File: config.mk
export PLATFORM = ihp-sg13g2
export DESIGN_NAME = tlb_op_ctrl_flat
export DESIGN_NICKNAME = d
export VERILOG_FILES = /design/src/rtl/tlb_pkg.sv /design/src/rtl/tlb_op_ctrl_if.sv /design/src/rtl/tlb_rand_idx.sv /design/src/rtl/tlb_op_ctrl.sv /design/src/flat_wrapper.sv
export SDC_FILE = /design/constraint.sdc
export NUM_CORES = 1
export LEC_CHECK = 0
export BUFFER_PORTS_ARGS = -buffer_cell sg13g2_buf_4
export CORE_MARGIN = 35
export CORE_UTILIZATION = 41
export CTS_BUF_LIST = sg13g2_buf_4 sg13g2_buf_8 sg13g2_buf_16
export CTS_CLUSTER_DIAMETER = 80
export DETAILED_ROUTE_END_ITERATION = 10
export PLACE_DENSITY = 0.88
export SLEW_MARGIN = 10
export SYNTH_ARGS = -nofsm -noshare
export SYNTH_HDL_FRONTEND = slang
export SYNTH_SLANG_ARGS = --single-unit
File: constraint.sdc
create_clock -name clk -period 3.9 [get_ports clk]
set_input_delay 0.585 -clock clk [delete_from_list [all_inputs] [get_ports clk]]
set_output_delay 0.585 -clock clk [all_outputs]
set_load 0.03 [all_outputs]
File: src/rtl/tlb_pkg.sv
// tlb_pkg: shared op codes, FSM states and CSR field positions for the
// TLB management initiator (tlb_op_ctrl and its interface).
package tlb_pkg;

    localparam int TLBNUM_DFLT = 32;

    localparam int INV_OP_W = 5;
    localparam int ASID_W   = 10;
    localparam int VPPN_W   = 19;
    localparam int PS_W     = 6;

    // Highest legal INVTLB op; anything above reports INE.
    localparam logic [INV_OP_W-1:0] INV_OP_MAX = 5'd6;

    // TLBIDX / TLBELO field positions.
    localparam int IDX_INDEX_LSB = 0;
    localparam int IDX_PS_LSB    = 24;
    localparam int IDX_NE        = 31;
    localparam int ELO_G         = 6;

    typedef enum logic [2:0] {
        TLBOP_SRCH = 3'd0,
        TLBOP_RD   = 3'd1,
        TLBOP_WR   = 3'd2,
        TLBOP_FILL = 3'd3,
        TLBOP_INV  = 3'd4
    } tlb_op_e;

    typedef enum logic [2:0] {
        S_IDLE  = 3'd0,
        S_SRCH  = 3'd1,
        S_RD    = 3'd2,
        S_ISSUE = 3'd3,
        S_DONE  = 3'd4
    } tlb_state_e;

    // Unknown op codes and out-of-range INVTLB ops both complete with INE.
    function automatic logic op_is_illegal(
        input logic [2:0]          code,
        input logic [INV_OP_W-1:0] inv_op
    );
        return (code > 3'(TLBOP_INV)) ||
               ((code == 3'(TLBOP_INV)) && (inv_op > INV_OP_MAX));
    endfunction

endpackage

File: src/rtl/tlb_op_ctrl_if.sv
// tlb_op_ctrl_if: EX-side op request (valid/ready + operands) and the
// done/ine completion pulse. master = pipeline, slave = tlb_op_ctrl.
interface tlb_op_ctrl_if;
    import tlb_pkg::*;

    logic                op_valid;
    logic                op_ready;
    logic [2:0]          op_code;
    logic [INV_OP_W-1:0] inv_op;
    logic [ASID_W-1:0]   inv_asid;
    logic [VPPN_W-1:0]   inv_vpn;
    logic                done_valid;
    logic                done_ine;

    modport master (
        output op_valid, op_code, inv_op, inv_asid, inv_vpn,
        input  op_ready, done_valid, done_ine
    );

    modport slave (
        input  op_valid, op_code, inv_op, inv_asid, inv_vpn,
        output op_ready, done_valid, done_ine
    );

endinterface

File: src/rtl/tlb_rand_idx.sv
// tlb_rand_idx: free-running 0..TLBNUM-1 wrap counter used as TLBFILL
// victim; sample captures the count, rand_index holds the captured value.
module tlb_rand_idx
    import tlb_pkg::*;
#(
    parameter int  TLBNUM = TLBNUM_DFLT,
    localparam int IDX_W  = $clog2(TLBNUM)
) (
    input  logic             clk,
    input  logic             reset,
    input  logic             sample,
    output logic [IDX_W-1:0] rand_index
);

    logic [IDX_W-1:0] cnt_q, cnt_d;
    logic [IDX_W-1:0] smp_q, smp_d;

    always_comb begin
        cnt_d = cnt_q + IDX_W'(1);
        // Explicit wrap so non power-of-two TLBNUM stays in range.
        if (cnt_q == IDX_W'(TLBNUM - 1)) begin
            cnt_d = '0;
        end
        smp_d = sample ? cnt_q : smp_q;
    end

    always_ff @(posedge clk or posedge reset) begin
        if (reset) begin
            cnt_q <= '0;
            smp_q <= '0;
        end else begin
            cnt_q <= cnt_d;
            smp_q <= smp_d;
        end
    end

    assign rand_index = smp_q;

endmodule

File: src/rtl/tlb_op_ctrl.sv
// tlb_op_ctrl: runs one TLBSRCH/RD/WR/FILL/INVTLB op on addr_trans.
// Ports: clk/reset, flush, op_if (EX op + done), TLB strobes, r_* read
// port, CSR write-back enables and data.
module tlb_op_ctrl
    import tlb_pkg::*;
#(
    parameter int  TLBNUM = TLBNUM_DFLT,
    localparam int IDX_W  = $clog2(TLBNUM)
) (
    input  logic                clk,
    input  logic                reset,
    input  logic                flush,
    tlb_op_ctrl_if.slave        op_if,
    output logic                tlbsrch_en,
    input  logic                srch_finish,
    input  logic                srch_found,
    input  logic [IDX_W-1:0]    srch_index,
    output logic                tlb_wen,
    output logic                tlb_fill_en,
    output logic [IDX_W-1:0]    rand_index,
    output logic                tlbinv_en,
    output logic [INV_OP_W-1:0] tlbinv_op,
    output logic [ASID_W-1:0]   tlbinv_asid,
    output logic [VPPN_W-1:0]   tlbinv_vpn,
    input  logic [VPPN_W-1:0]   r_vppn,
    input  logic [ASID_W-1:0]   r_asid,
    input  logic                r_g,
    input  logic [PS_W-1:0]     r_ps,
    input  logic                r_e,
    input  logic [31:0]         r_lo0,
    input  logic [31:0]         r_lo1,
    output logic                srch_we,
    output logic                rd_we,
    output logic [31:0]         idx_wdata,
    output logic [31:0]         ehi_wdata,
    output logic [31:0]         elo0_wdata,
    output logic [31:0]         elo1_wdata,
    output logic [ASID_W-1:0]   asid_wdata
);

    tlb_state_e          state_q, state_d;
    logic [2:0]          code_q, code_d;
    logic                ine_q, ine_d;
    logic [INV_OP_W-1:0] inv_op_q, inv_op_d;
    logic [ASID_W-1:0]   inv_asid_q, inv_asid_d;
    logic [VPPN_W-1:0]   inv_vpn_q, inv_vpn_d;

    logic op_ready;
    logic accept;
    logic fill_smp;
    logic done_valid;
    logic done_ine;

    // A flushed cycle never accepts, so ready drops with flush.
    assign op_ready = (state_q == S_IDLE) && !flush;
    assign accept   = op_if.op_valid && op_ready;
    assign fill_smp = accept && (op_if.op_code == 3'(TLBOP_FILL));

    tlb_rand_idx #(
        .TLBNUM (TLBNUM)
    ) u_rand (
        .clk        (clk),
        .reset      (reset),
        .sample     (fill_smp),
        .rand_index (rand_index)
    );

    always_comb begin
        state_d     = state_q;
        code_d      = code_q;
        ine_d       = ine_q;
        inv_op_d    = inv_op_q;
        inv_asid_d  = inv_asid_q;
        inv_vpn_d   = inv_vpn_q;
        tlbsrch_en  = 1'b0;
        tlb_wen     = 1'b0;
        tlb_fill_en = 1'b0;
        tlbinv_en   = 1'b0;
        srch_we     = 1'b0;
        rd_we       = 1'b0;
        done_valid  = 1'b0;
        done_ine    = 1'b0;
        idx_wdata   = '0;
        ehi_wdata   = '0;
        elo0_wdata  = '0;
        elo1_wdata  = '0;
        asid_wdata  = '0;

        // Flush wins over every state and leaves all strobes low.
        if (flush) begin
            state_d = S_IDLE;
        end else begin
            unique case (state_q)
                S_IDLE: begin
                    if (accept) begin
                        code_d     = op_if.op_code;
                        ine_d      = op_is_illegal(op_if.op_code,
                                                   op_if.inv_op);
                        inv_op_d   = op_if.inv_op;
                        inv_asid_d = op_if.inv_asid;
                        inv_vpn_d  = op_if.inv_vpn;
                        unique case (1'b1)
                            op_if.op_code == 3'(TLBOP_SRCH):
                                state_d = S_SRCH;
                            op_if.op_code == 3'(TLBOP_RD):
                                state_d = S_RD;
                            default:
                                state_d = S_ISSUE;
                        endcase
                    end
                end
                S_SRCH: begin
                    tlbsrch_en = 1'b1;
                    if (srch_finish) begin
                        srch_we = 1'b1;
                        idx_wdata[IDX_INDEX_LSB +: IDX_W] = srch_index;
                        idx_wdata[IDX_NE] = !srch_found;
                        state_d = S_DONE;
                    end
                end
                S_RD: begin
                    rd_we = 1'b1;
                    if (r_e) begin
                        ehi_wdata  = {r_vppn, 13'b0};
                        elo0_wdata = r_lo0;
                        elo1_wdata = r_lo1;
                        elo0_wdata[ELO_G] = r_g;
                        elo1_wdata[ELO_G] = r_g;
                        asid_wdata = r_asid;
                        idx_wdata[IDX_PS_LSB +: PS_W] = r_ps;
                    end else begin
                        idx_wdata[IDX_NE] = 1'b1;
                    end
                    state_d = S_DONE;
                end
                S_ISSUE: begin
                    if (!ine_q) begin
                        unique case (1'b1)
                            code_q == 3'(TLBOP_WR):   tlb_wen     = 1'b1;
                            code_q == 3'(TLBOP_FILL): tlb_fill_en = 1'b1;
                            code_q == 3'(TLBOP_INV):  tlbinv_en   = 1'b1;
                            default: ;
                        endcase
                    end
                    state_d = S_DONE;
                end
                S_DONE: begin
                    done_valid = 1'b1;
                    done_ine   = ine_q;
                    state_d    = S_IDLE;
                end
                default: state_d = S_IDLE;
            endcase
        end
    end

    always_ff @(posedge clk or posedge reset) begin
        if (reset) begin
            state_q    <= S_IDLE;
            code_q     <= '0;
            ine_q      <= 1'b0;
            inv_op_q   <= '0;
            inv_asid_q <= '0;
            inv_vpn_q  <= '0;
        end else begin
            state_q    <= state_d;
            code_q     <= code_d;
            ine_q      <= ine_d;
            inv_op_q   <= inv_op_d;
            inv_asid_q <= inv_asid_d;
            inv_vpn_q  <= inv_vpn_d;
        end
    end

    assign tlbinv_op   = inv_op_q;
    assign tlbinv_asid = inv_asid_q;
    assign tlbinv_vpn  = inv_vpn_q;

    assign op_if.op_ready   = op_ready;
    assign op_if.done_valid = done_valid;
    assign op_if.done_ine   = done_ine;

endmodule

File: src/flat_wrapper.sv
// flat-port wrapper written by rule: the top's interface ports become plain ports
module tlb_op_ctrl_flat import tlb_pkg::*;
#(
    parameter int  TLBNUM = TLBNUM_DFLT,
    localparam int IDX_W  = $clog2(TLBNUM)
)
  (clk, reset, flush, tlbsrch_en, srch_finish, srch_found, srch_index, tlb_wen, tlb_fill_en, rand_index, tlbinv_en, tlbinv_op, tlbinv_asid, tlbinv_vpn, r_vppn, r_asid, r_g, r_ps, r_e, r_lo0, r_lo1, srch_we, rd_we, idx_wdata, ehi_wdata, elo0_wdata, elo1_wdata, asid_wdata, op_if_op_valid, op_if_op_code, op_if_inv_op, op_if_inv_asid, op_if_inv_vpn, op_if_op_ready, op_if_done_valid, op_if_done_ine);
  tlb_op_ctrl_if op_if_i ();
  input  logic clk;
  input  logic reset;
  input  logic flush;
  output logic tlbsrch_en;
  input  logic srch_finish;
  input  logic srch_found;
  input  logic [IDX_W-1:0] srch_index;
  output logic tlb_wen;
  output logic tlb_fill_en;
  output logic [IDX_W-1:0] rand_index;
  output logic tlbinv_en;
  output logic [INV_OP_W-1:0] tlbinv_op;
  output logic [ASID_W-1:0] tlbinv_asid;
  output logic [VPPN_W-1:0] tlbinv_vpn;
  input  logic [VPPN_W-1:0] r_vppn;
  input  logic [ASID_W-1:0] r_asid;
  input  logic r_g;
  input  logic [PS_W-1:0] r_ps;
  input  logic r_e;
  input  logic [31:0] r_lo0;
  input  logic [31:0] r_lo1;
  output logic srch_we;
  output logic rd_we;
  output logic [31:0] idx_wdata;
  output logic [31:0] ehi_wdata;
  output logic [31:0] elo0_wdata;
  output logic [31:0] elo1_wdata;
  output logic [ASID_W-1:0] asid_wdata;
  input wire logic [$bits(op_if_i.op_valid)-1:0] op_if_op_valid;
  input wire logic [$bits(op_if_i.op_code)-1:0] op_if_op_code;
  input wire logic [$bits(op_if_i.inv_op)-1:0] op_if_inv_op;
  input wire logic [$bits(op_if_i.inv_asid)-1:0] op_if_inv_asid;
  input wire logic [$bits(op_if_i.inv_vpn)-1:0] op_if_inv_vpn;
  output wire logic [$bits(op_if_i.op_ready)-1:0] op_if_op_ready;
  output wire logic [$bits(op_if_i.done_valid)-1:0] op_if_done_valid;
  output wire logic [$bits(op_if_i.done_ine)-1:0] op_if_done_ine;
  assign op_if_i.op_valid = op_if_op_valid;
  assign op_if_i.op_code = op_if_op_code;
  assign op_if_i.inv_op = op_if_inv_op;
  assign op_if_i.inv_asid = op_if_inv_asid;
  assign op_if_i.inv_vpn = op_if_inv_vpn;
  assign op_if_op_ready = op_if_i.op_ready;
  assign op_if_done_valid = op_if_i.done_valid;
  assign op_if_done_ine = op_if_i.done_ine;
  tlb_op_ctrl #(.TLBNUM(TLBNUM)) u_core (.clk(clk), .reset(reset), .flush(flush), .op_if(op_if_i), .tlbsrch_en(tlbsrch_en), .srch_finish(srch_finish), .srch_found(srch_found), .srch_index(srch_index), .tlb_wen(tlb_wen), .tlb_fill_en(tlb_fill_en), .rand_index(rand_index), .tlbinv_en(tlbinv_en), .tlbinv_op(tlbinv_op), .tlbinv_asid(tlbinv_asid), .tlbinv_vpn(tlbinv_vpn), .r_vppn(r_vppn), .r_asid(r_asid), .r_g(r_g), .r_ps(r_ps), .r_e(r_e), .r_lo0(r_lo0), .r_lo1(r_lo1), .srch_we(srch_we), .rd_we(rd_we), .idx_wdata(idx_wdata), .ehi_wdata(ehi_wdata), .elo0_wdata(elo0_wdata), .elo1_wdata(elo1_wdata), .asid_wdata(asid_wdata));
endmodule
==> run summary, run 1 <==
Worst-Margin Slew -> 0.4291 ns
port bufs -> 299
# hold bufs at CTS -> 0
Post-CTS Resized -> 0
GRT Metal4 Usage -> 0%
Synth cell types -> 27
Largest stage delay, worst path -> 0.25 ns
wire per inst -> 45.13 um
Lkg Pwr -> 272.3 nW
Max Slew Vio Count -> 0
Die W -> 182.8 um
Hold WC Path Type -> reg2reg
Initial Util -> 42.40%
Mapped Area -> 0.005220 mm^2
Setup crit end kind -> primary output
proportion of layout cells with a drive suffix above 1 -> 50.08%
Synthesis Warnings -> 1
WHS Path Cells -> 1
final RePlAce weighted congestion -> 0.7563
Register Area -> 0.002498 mm^2
Routed WL -> 28.12 mm
multi-input combinational cell area -> 0.002137 mm^2
DRT Pass-1 Iters -> 4
xor-xnor portion of the synthesized cell area -> 1.112%
clock skew -> 0.003130 ns
Skew-Pair Late Insertion Delay -> 0.23 ns
Worst path top cell family by delay -> buffers and inverters
mux share of post-synthesis cell area -> 14.95%
clk sink count -> 51
ANT cells -> 0
Metal2 Use GR -> 20.73%
register area share after synthesis -> 47.86%
RSZ-0062 raised after global routing -> no
Vias -> 2977
switching fraction of total power -> 24.68%
Clk pwr share -> 12.1%
clk slew on worst S/H paths -> 0.04 ns
vias in the first global route -> 3055
hold_sp -> u_core.u_rand.cnt_q[4]
H-tree depth -> 3
Root Driver -> buf_4
most frequent CP cell -> buf_1
total CTS buffers -> 9
post-synth top area cell -> dfrbpq_1
share of the synthesized area in the top cell type -> 47.86%
Post-layout nets -> 769
flop2flop setup slack -> 2.47 ns
total power -> 1.597 mW
Die Span Y -> 182.8 um
Hold Path End -> u_core.u_rand.cnt_q[4]
busiest metal layer after global routing -> Metal3
critical path class -> in2out
Most used DFF post-synth -> dfrbpq_1
DR vias/cell -> 4.778
initial antenna violation count -> 0
Critical Path RT -> 3.31 ns
core box area -> 0.01231 mm^2
Max-cap violations -> 0
gr ovfl total -> 0
CP max stage cell -> and4_1
Worst setup SP type -> primary input
# rows -> 29
Compound-Gate Fraction of Synth Area -> 0.7292%
Syn Area/Cell -> 17.40 um^2
crit path time final -> 2.489 ns
Mapped Cells -> 300
max-fanout violation count -> 0
Simple-Gate Fraction of Synth Area -> 24.16%
fillcell total -> 526
Fmax -> 401.8 MHz
status -> finished, final reports clean
die area -> 0.03343 mm^2
main combinational cell family by area after synthesis -> simple AND/OR/NAND/NOR gates
dpl hpwl -> 26.58 mm
io pins -> 335
grt Metal3 use -> 22.10%
area grow syn2layout -> 84.67%
Post-route DRC -> 0
Sum Neg Setup Slack -> 0 ns
Buf+Inv Stages, Crit Path -> 6
Seq pwr share -> 56.4%
Final setup viols -> 0
DR iter-0 viols -> 103
Cell Chain, Critical Path -> buf_4 > nor2_2 > and4_1 > buf_1 > buf_1 > buf_1 > buf_1 > and2_1 > buf_4
Post-Layout Cell Count -> 623
clk buf depth -> 2
CTS tree -> built
period utilization -> 63.81%
total power per unit cell area -> 165.7 mW/mm^2
Worst EP arrival -> 1.90 ns
number of tapcells -> 0
Yosys reg bits -> 51
worst hold slack -> 0.2901 ns
FF-to-FF path depth -> 6
largest net degree at the start of global routing -> 9
ANT nets after route -> 0
placed insts -> 609
NetSw -> 394.2 uW
Slew headroom -> 82.89%
RR Endpoint -> u_core.tlbinv_vpn[11]
crit-path max FO -> 8
first-pass GRT wire length -> 35.75 mm
largest cells by area after synthesis -> dfrbpq_1 (48%), and2_1 (18%), mux2_1 (15%)
final hold violations -> 0
Comb power frac -> 31.5%
worst reg2reg startpoint -> u_core.state_q[1]
P_int -> 1.203 mW
gr usage total -> 10.78%
setup bufs post-CTS -> 0
maximum vdd drop -> 2.164 mV
final cells by class:
class                   instances  share of cell area [%]
repair buffers                329                   47.28
flip-flops and latches         51                   25.92
multi-input cells             187                   22.17
tie cells                      33                   2.484
clock buffers                   9                   1.355
inverters                       9                  0.5082
clock inverters                 5                  0.2823
cell usage after synthesis, drive strengths merged, types with 2 or more instances:
| library cell | n |
|---|---|
| xnor2 | 3 |
| nor4 | 4 |
| dfrbpq | 51 |
| and4 | 2 |
| nor2 | 5 |
| nor3 | 3 |
| and2 | 104 |
| nand2 | 5 |
| nor2b | 7 |
| inv | 9 |
| buf | 52 |
| mux2 | 43 |
| nand4 | 4 |
| nand3 | 2 |
| a21oi | 2 |
layout by cell type, fill, tap and decap left out, types with 2 or more instances in the layout:
master | Yosys | routed
buf_4 | 2 | 308
and2_1 | 104 | 104
dfrbpq_1 | 51 | 51
mux2_1 | 43 | 43
tielo | 1 | 33
buf_1 | 35 | 30
inv_1 | 9 | 14
nor2b_1 | 7 | 7
nand4_1 | 4 | 4
nand2_1 | 4 | 4
nor2_1 | 4 | 4
nor4_1 | 3 | 3
xnor2_1 | 3 | 3
nor3_1 | 3 | 3
a21oi_1 | 2 | 2
nand3_1 | 2 | 2
worst max path at each step:
stage                          to  slack [ns]  start  depth (start not counted)
global placement    elo0_wdata[6]        1.46  flush                          9
global route        elo0_wdata[6]        1.27  flush                          9
CTS                 ehi_wdata[27]        1.40  flush                          9
floorplan           elo1_wdata[6]        1.83  flush                          7
detailed placement  ehi_wdata[20]        1.40  flush                          9
finish              ehi_wdata[27]        1.41  flush                          9
sequential cells by signal, summed over array words and instances, names as in the netlist:
signal / cells
u_core.tlbinv_asid: 10
u_core.ine_q: 1
u_core.state_q: 3
u_core.tlbinv_op: 5
u_core.tlbinv_vpn: 19
u_core.u_rand.cnt_q: 5
u_core.u_rand.rand_index: 5
u_core.code_q: 3
metal layers:
metal / wire, um / share of wire, %
Metal4: 170 / 0.60
Metal2: 11420 / 41
Metal5: 0 / 0
Metal3: 16530 / 59
worst reg2reg max path: stages (launching register included):
cell and delay, ns:
dfrbpq_1 0.18, buf_1 0.13, nor4_2 0.23, nand2_2 0.18, buf_1 0.21, buf_1 0.21
mux2_1 0.17
cells by family after synthesis:
family,after synthesis
AO/OA/AOI/OAI,4
XOR/XNOR,4
buffers and inverters,61
flip-flops,51
multiplexers,43
other,1
AND/OR/NAND/NOR,136
stage by stage:
step | setup slack, ns | util [%] | cell area [um^2]
after global placement | 1.459 | 77.01 | 9482
after global routing | 1.266 | 78.29 | 9640
after CTS | 1.398 | 78.29 | 9640
after floorplan | 1.829 | - | 5452
after detailed placement | 1.403 | 77.01 | 9482
final | 1.411 | 78.29 | 9640
power groups by stage:
stage / sequential, mW / clock, mW / combinational, mW
3_3_place_gp: 0.908 / 0 / 0.500
6_report: 0.900 / 0.193 / 0.504
5_1_grt: 0.910 / 0.217 / 0.536
3_5_place_dp: 0.908 / 0 / 0.509
2_1_floorplan: 0.998 / 0 / 0.153
4_1_cts: 0.902 / 0.198 / 0.508
Power figures use the tool's default switching activity.
==> run 2, diff against run 1 <==
--- a/config.mk
+++ b/config.mk
@@ -7,11 +7,11 @@
 export LEC_CHECK = 0
 export BUFFER_PORTS_ARGS = -buffer_cell sg13g2_buf_4
 export CORE_MARGIN = 35
-export CORE_UTILIZATION = 41
+export CORE_UTILIZATION = 38
 export CTS_BUF_LIST = sg13g2_buf_4 sg13g2_buf_8 sg13g2_buf_16
 export CTS_CLUSTER_DIAMETER = 80
 export DETAILED_ROUTE_END_ITERATION = 10
-export PLACE_DENSITY = 0.88
+export PLACE_DENSITY = 0.82
 export SLEW_MARGIN = 10
 export SYNTH_ARGS = -nofsm -noshare
 export SYNTH_HDL_FRONTEND = slang
==> constraint.sdc (replaced) <==
create_clock -name clk -period 2.5 [get_ports clk]
set_input_delay 0.375 -clock clk [delete_from_list [all_inputs] [get_ports clk]]
set_output_delay 0.375 -clock clk [all_outputs]
set_load 0.03 [all_outputs]
==> run summary, run 2 (synthesized netlist as in run 1, its figures left out) <==
status -> finished, final reports clean
Largest stage delay, worst path -> 0.26 ns
WL Metal2 -> 11.28 mm
clock skew -> 0.002543 ns
Die Span Y -> 187.2 um
Stages on worst setup path -> 7
hold_sp -> u_core.u_rand.cnt_q[4]
Post-CTS Resized -> 0
proportion of layout cells with a drive suffix above 1 -> 50.00%
ANT cells -> 0
flop2flop setup slack -> 1.07 ns
total CTS buffers -> 9
port bufs -> 299
clk slew on worst S/H paths -> 0.05 ns
CTS tree -> built
crit-path max FO -> 8
worst reg2reg startpoint -> u_core.state_q[1]
period utilization -> 79.16%
setup bufs post-CTS -> 0
max-fanout violation count -> 0
H-tree depth -> 3
multi-input combinational cell area -> 0.002137 mm^2
Hold Path End -> u_core.u_rand.cnt_q[4]
die area -> 0.03505 mm^2
Post-layout nets -> 770
core box area -> 0.01328 mm^2
GRT Metal4 Usage -> 0.09750%
dpl ws -> 0.5493 ns
Post-Layout Cell Count -> 624
CP max stage cell -> and4_1
Lkg Pwr -> 327.8 nW
largest net degree at the start of global routing -> 9
Vias -> 2887
Worst-Margin Slew -> 0.4229 ns
DR WL Metal4 -> 134 um
Skew-Pair Late Insertion Delay -> 0.23 ns
Die W -> 187.2 um
clk buf depth -> 2
RSZ-0062 raised after global routing -> no
setup ws final -> 0.5209 ns
most common library cell in the layout ignoring fill and taps -> buf_4
gr ovfl total -> 0
# rows -> 30
Worst EP arrival -> 1.60 ns
Register Area -> 0.002498 mm^2
FF-to-FF path depth -> 6
Initial Util -> 39.30%
Buf+Inv Stages, Crit Path -> 4
critical path class -> reg2out
DR iter-0 viols -> 132
gr usage total -> 9.769%
Max Slew Vio Count -> 0
Finished Core Util -> 72.64%
Worst path top cell family by delay -> buffers and inverters
total power -> 2.494 mW
Fmax -> 505.3 MHz
fillcell total -> 625
Worst setup SP type -> flip-flop
Routed WL -> 26.76 mm
Critical Path RT -> 2.12 ns
DRT Pass-1 Iters -> 4
Hold WC Path Type -> reg2reg
# hold bufs at CTS -> 0
io pins -> 335
placed insts -> 610
number of tapcells -> 0
Sum Neg Setup Slack -> 0 ns
Metal2 Use GR -> 18.79%
first-pass GRT wire length -> 34.56 mm
Cell Chain, Critical Path -> nor2_2 > and4_1 > buf_1 > buf_1 > buf_1 > and2_1 > buf_4
Post-route DRC -> 0
Setup crit end kind -> primary output
final hold violations -> 0
RR Endpoint -> u_core.tlbinv_vpn[9]
WHS Path Cells -> 1
Root Driver -> buf_4
Slew headroom -> 83.13%
most frequent CP cell -> buf_1
ANT nets after route -> 0
clk sink count -> 51
Metal3 wire len -> 15.34 mm
total power per unit cell area -> 258.5 mW/mm^2
most frequent cells in the layout -> buf_4 (308), and2_1 (104), dfrbpq_1 (51)
dpl hpwl -> 25.29 mm
busiest metal layer after global routing -> Metal3
maximum vdd drop -> 4.160 mV
grt Metal3 use -> 19.95%
final RePlAce weighted congestion -> 0.7482
DR vias/cell -> 4.627
Max-cap violations -> 0
initial antenna violation count -> 0
wire per inst -> 42.89 um
Final setup viols -> 0
vias in the first global route -> 2990
crit path time final -> 1.979 ns
area grow syn2layout -> 84.81%
max reg flops -> 19
==> run 2: metal layers <==
metal   vias up  part of all wire, %
Metal1     1580                    -
Metal2     1287                   42
Metal3       20                   57
Metal4        0                 0.50
Metal5        -                    0
==> run 2: worst max path at each step <==
stage	start	end	slack [ns]
floorplan	flush	elo1_wdata[6]	0.85
global placement	flush	idx_wdata[26]	0.59
detailed placement	flush	idx_wdata[24]	0.55
CTS	u_core.state_q[2]	idx_wdata[24]	0.51
global route	u_core.state_q[2]	ehi_wdata[13]	0.36
finish	u_core.state_q[2]	idx_wdata[26]	0.52
==> run 2: layout make-up <==
cell class                 count  area share [%]
inverter                       9          0.5078
timing repair buffer         330           47.32
clock buffer                   9           1.354
multi-input combinational    187           22.16
tie                           33           2.483
clock inverter                 5          0.2821
sequential                    51           25.90
==> run 2: per-stage QoR <==
stage	hold WS [ns]	area (um^2)
after floorplan	0.2601	5452
after global placement	0.2700	9489
after detailed placement	0.2730	9489
after CTS	0.2861	9647
after global routing	0.3086	9647
final	0.2865	9647
==> run 2: worst register-to-register path: stages (launching register included) <==
cell      delay [ns]
dfrbpq_1        0.18
buf_1           0.13
nor4_2          0.21
nand2_2         0.20
buf_1           0.21
buf_1           0.22
mux2_1          0.17
==> run 2: where the power goes <==
group	internal (mW)	switching, mW
clock network	0.138	0.165
registers	1.33	0.0706
logic	0.404	0.381
==> run 3, diff against run 2 <==
--- a/config.mk
+++ b/config.mk
@@ -7,11 +7,11 @@
 export LEC_CHECK = 0
 export BUFFER_PORTS_ARGS = -buffer_cell sg13g2_buf_4
 export CORE_MARGIN = 35
-export CORE_UTILIZATION = 38
+export CORE_UTILIZATION = 34
 export CTS_BUF_LIST = sg13g2_buf_4 sg13g2_buf_8 sg13g2_buf_16
 export CTS_CLUSTER_DIAMETER = 80
 export DETAILED_ROUTE_END_ITERATION = 10
-export PLACE_DENSITY = 0.82
+export PLACE_DENSITY = 0.78
 export SLEW_MARGIN = 10
 export SYNTH_ARGS = -nofsm -noshare
 export SYNTH_HDL_FRONTEND = slang
==> constraint.sdc (replaced) <==
create_clock -name clk -period 1.75 [get_ports clk]
set_input_delay 0.2625 -clock clk [delete_from_list [all_inputs] [get_ports clk]]
set_output_delay 0.2625 -clock clk [all_outputs]
set_load 0.03 [all_outputs]
==> run summary, run 3 (synthesized netlist as in run 1, its figures left out) <==
Finished Core Util -> 64.79%
CTS tree -> built
io pins -> 335
Cell Chain, Critical Path -> nor2_2 > and4_1 > buf_1 > buf_1 > and2_1 > buf_4
WHS Path Cells -> 2
vias in the first global route -> 3052
Worst setup SP type -> flip-flop
first-pass GRT wire length -> 34.20 mm
Slew headroom -> 91.14%
Post-Layout Cell Count -> 628
period utilization -> 92.78%
setup ws final -> 0.1263 ns
NetSw -> 876.6 uW
critical path class -> reg2out
Hold Path End -> u_core.tlbinv_asid[6]
crit-path max FO -> 8
Die W -> 193.9 um
Clk pwr share -> 12.2%
die area -> 0.03760 mm^2
ANT nets after route -> 0
placed insts -> 614
Buf+Inv Stages, Crit Path -> 3
# hold bufs at CTS -> 0
Lkg Pwr -> 431.1 nW
total CTS buffers -> 9
clock skew -> 0.002057 ns
total power -> 3.563 mW
dpl ws -> 0.1625 ns
gr usage total -> 9.229%
RSZ-0062 raised after global routing -> no
wire per inst -> 43.77 um
worst reg2reg startpoint -> u_core.state_q[0]
Max-cap violations -> 0
switching fraction of total power -> 24.61%
proportion of layout cells with a drive suffix above 1 -> 51.75%
Worst path top cell family by delay -> simple AND/OR/NAND/NOR gates
dpl cell area -> 0.009531 mm^2
core box area -> 0.01498 mm^2
max-fanout violation count -> 0
DRT Pass-1 Iters -> 4
Initial Util -> 34.85%
RR Endpoint -> u_core.tlbinv_asid[7]
clk sink count -> 51
Critical Path RT -> 1.49 ns
P_int -> 2.686 mW
ANT cells -> 0
number of tapcells -> 0
area grow syn2layout -> 85.92%
dpl hpwl -> 26.10 mm
setup bufs post-CTS -> 0
Hold WC Path Type -> in2reg
port bufs -> 299
Routed WL -> 27.49 mm
clk slew on worst S/H paths -> 0.05 ns
Worst EP arrival -> 1.36 ns
Worst-Margin Slew -> 0.2222 ns
CP max stage cell -> and4_1
initial antenna violation count -> 0
most common library cell in the layout ignoring fill and taps -> buf_4
DR iter-0 viols -> 89
H-tree depth -> 3
Fmax -> 615.9 MHz
hold_sp -> op_if_inv_asid[6]
Largest stage delay, worst path -> 0.24 ns
Post-layout nets -> 774
clk buf depth -> 2
Skew-Pair Late Insertion Delay -> 0.23 ns
Comb power frac -> 31.5%
maximum vdd drop -> 7.153 mV
final RePlAce weighted congestion -> 0.7649
fin area -> 0.009705 mm^2
Max Slew Vio Count -> 0
# rows -> 32
flop2flop setup slack -> 0.43 ns
FF-to-FF path depth -> 6
Seq pwr share -> 56.3%
Vias -> 2855
Sum Neg Setup Slack -> 0 ns
Final setup viols -> 0
worst hold slack -> 0.2223 ns
Setup crit end kind -> primary output
Root Driver -> buf_4
most frequent cells in the layout -> buf_4 (309), and2_1 (104), dfrbpq_1 (51)
most frequent CP cell -> buf_1
max reg flops -> 19
status -> finished, final reports clean
largest net degree at the start of global routing -> 9
total power per unit cell area -> 367.1 mW/mm^2
DR vias/cell -> 4.546
gr ovfl total -> 0
Die Span Y -> 193.9 um
final hold violations -> 0
crit path time final -> 1.624 ns
Post-route DRC -> 0
## run 3: worst max path at each step
stage | from | cells after the start | end | slack, ns
after floorplan | flush | 7 | elo1_wdata[6] | 0.32
after global placement | flush | 7 | idx_wdata[24] | 0.21
after detailed placement | flush | 7 | elo1_wdata[24] | 0.16
after CTS | u_core.state_q[2] | 6 | elo1_wdata[24] | 0.01
after global routing | u_core.state_q[2] | 6 | idx_wdata[29] | 0.0008
final | u_core.state_q[2] | 6 | idx_wdata[29] | 0.13
## run 3: power by group through the flow
stage               combinational (mW)  clock, mW  sequential (mW)
floorplan                        0.341          0             2.22
global placement                  1.12          0             2.03
detailed placement                1.14          0             2.03
CTS                               1.13      0.449             2.02
global route                      1.19      0.487             2.03
finish                            1.12      0.433             2.01
## run 3: area by class of cell
class	count	area, um^2
timing repair buffer	334	4623
multi-input combinational	187	2137
sequential	51	2498
tie	33	239.5
clock buffer	9	130.6
inverter	9	48.99
fill	765	5274
clock inverter	5	27.22
## run 3: per-layer routing
layer,track usage (%),wire (um)
Metal2,17.31,10730
Metal3,19.06,16500
Metal4,0.2596,256
Metal5,0,0
## run 3: repair_timing
action,CTS,global route
hold endpoints to repair,0,0
endpoints found under the setup margin,0,58
resized for setup,0,9
## run 3: worst register-to-register path: stages (launching register included)
cell and delay [ns]:
dfrbpq_1 0.23, buf_1 0.13, nor4_2 0.21, nand2_2 0.18, buf_2 0.15, buf_1 0.15, mux2_1 0.16
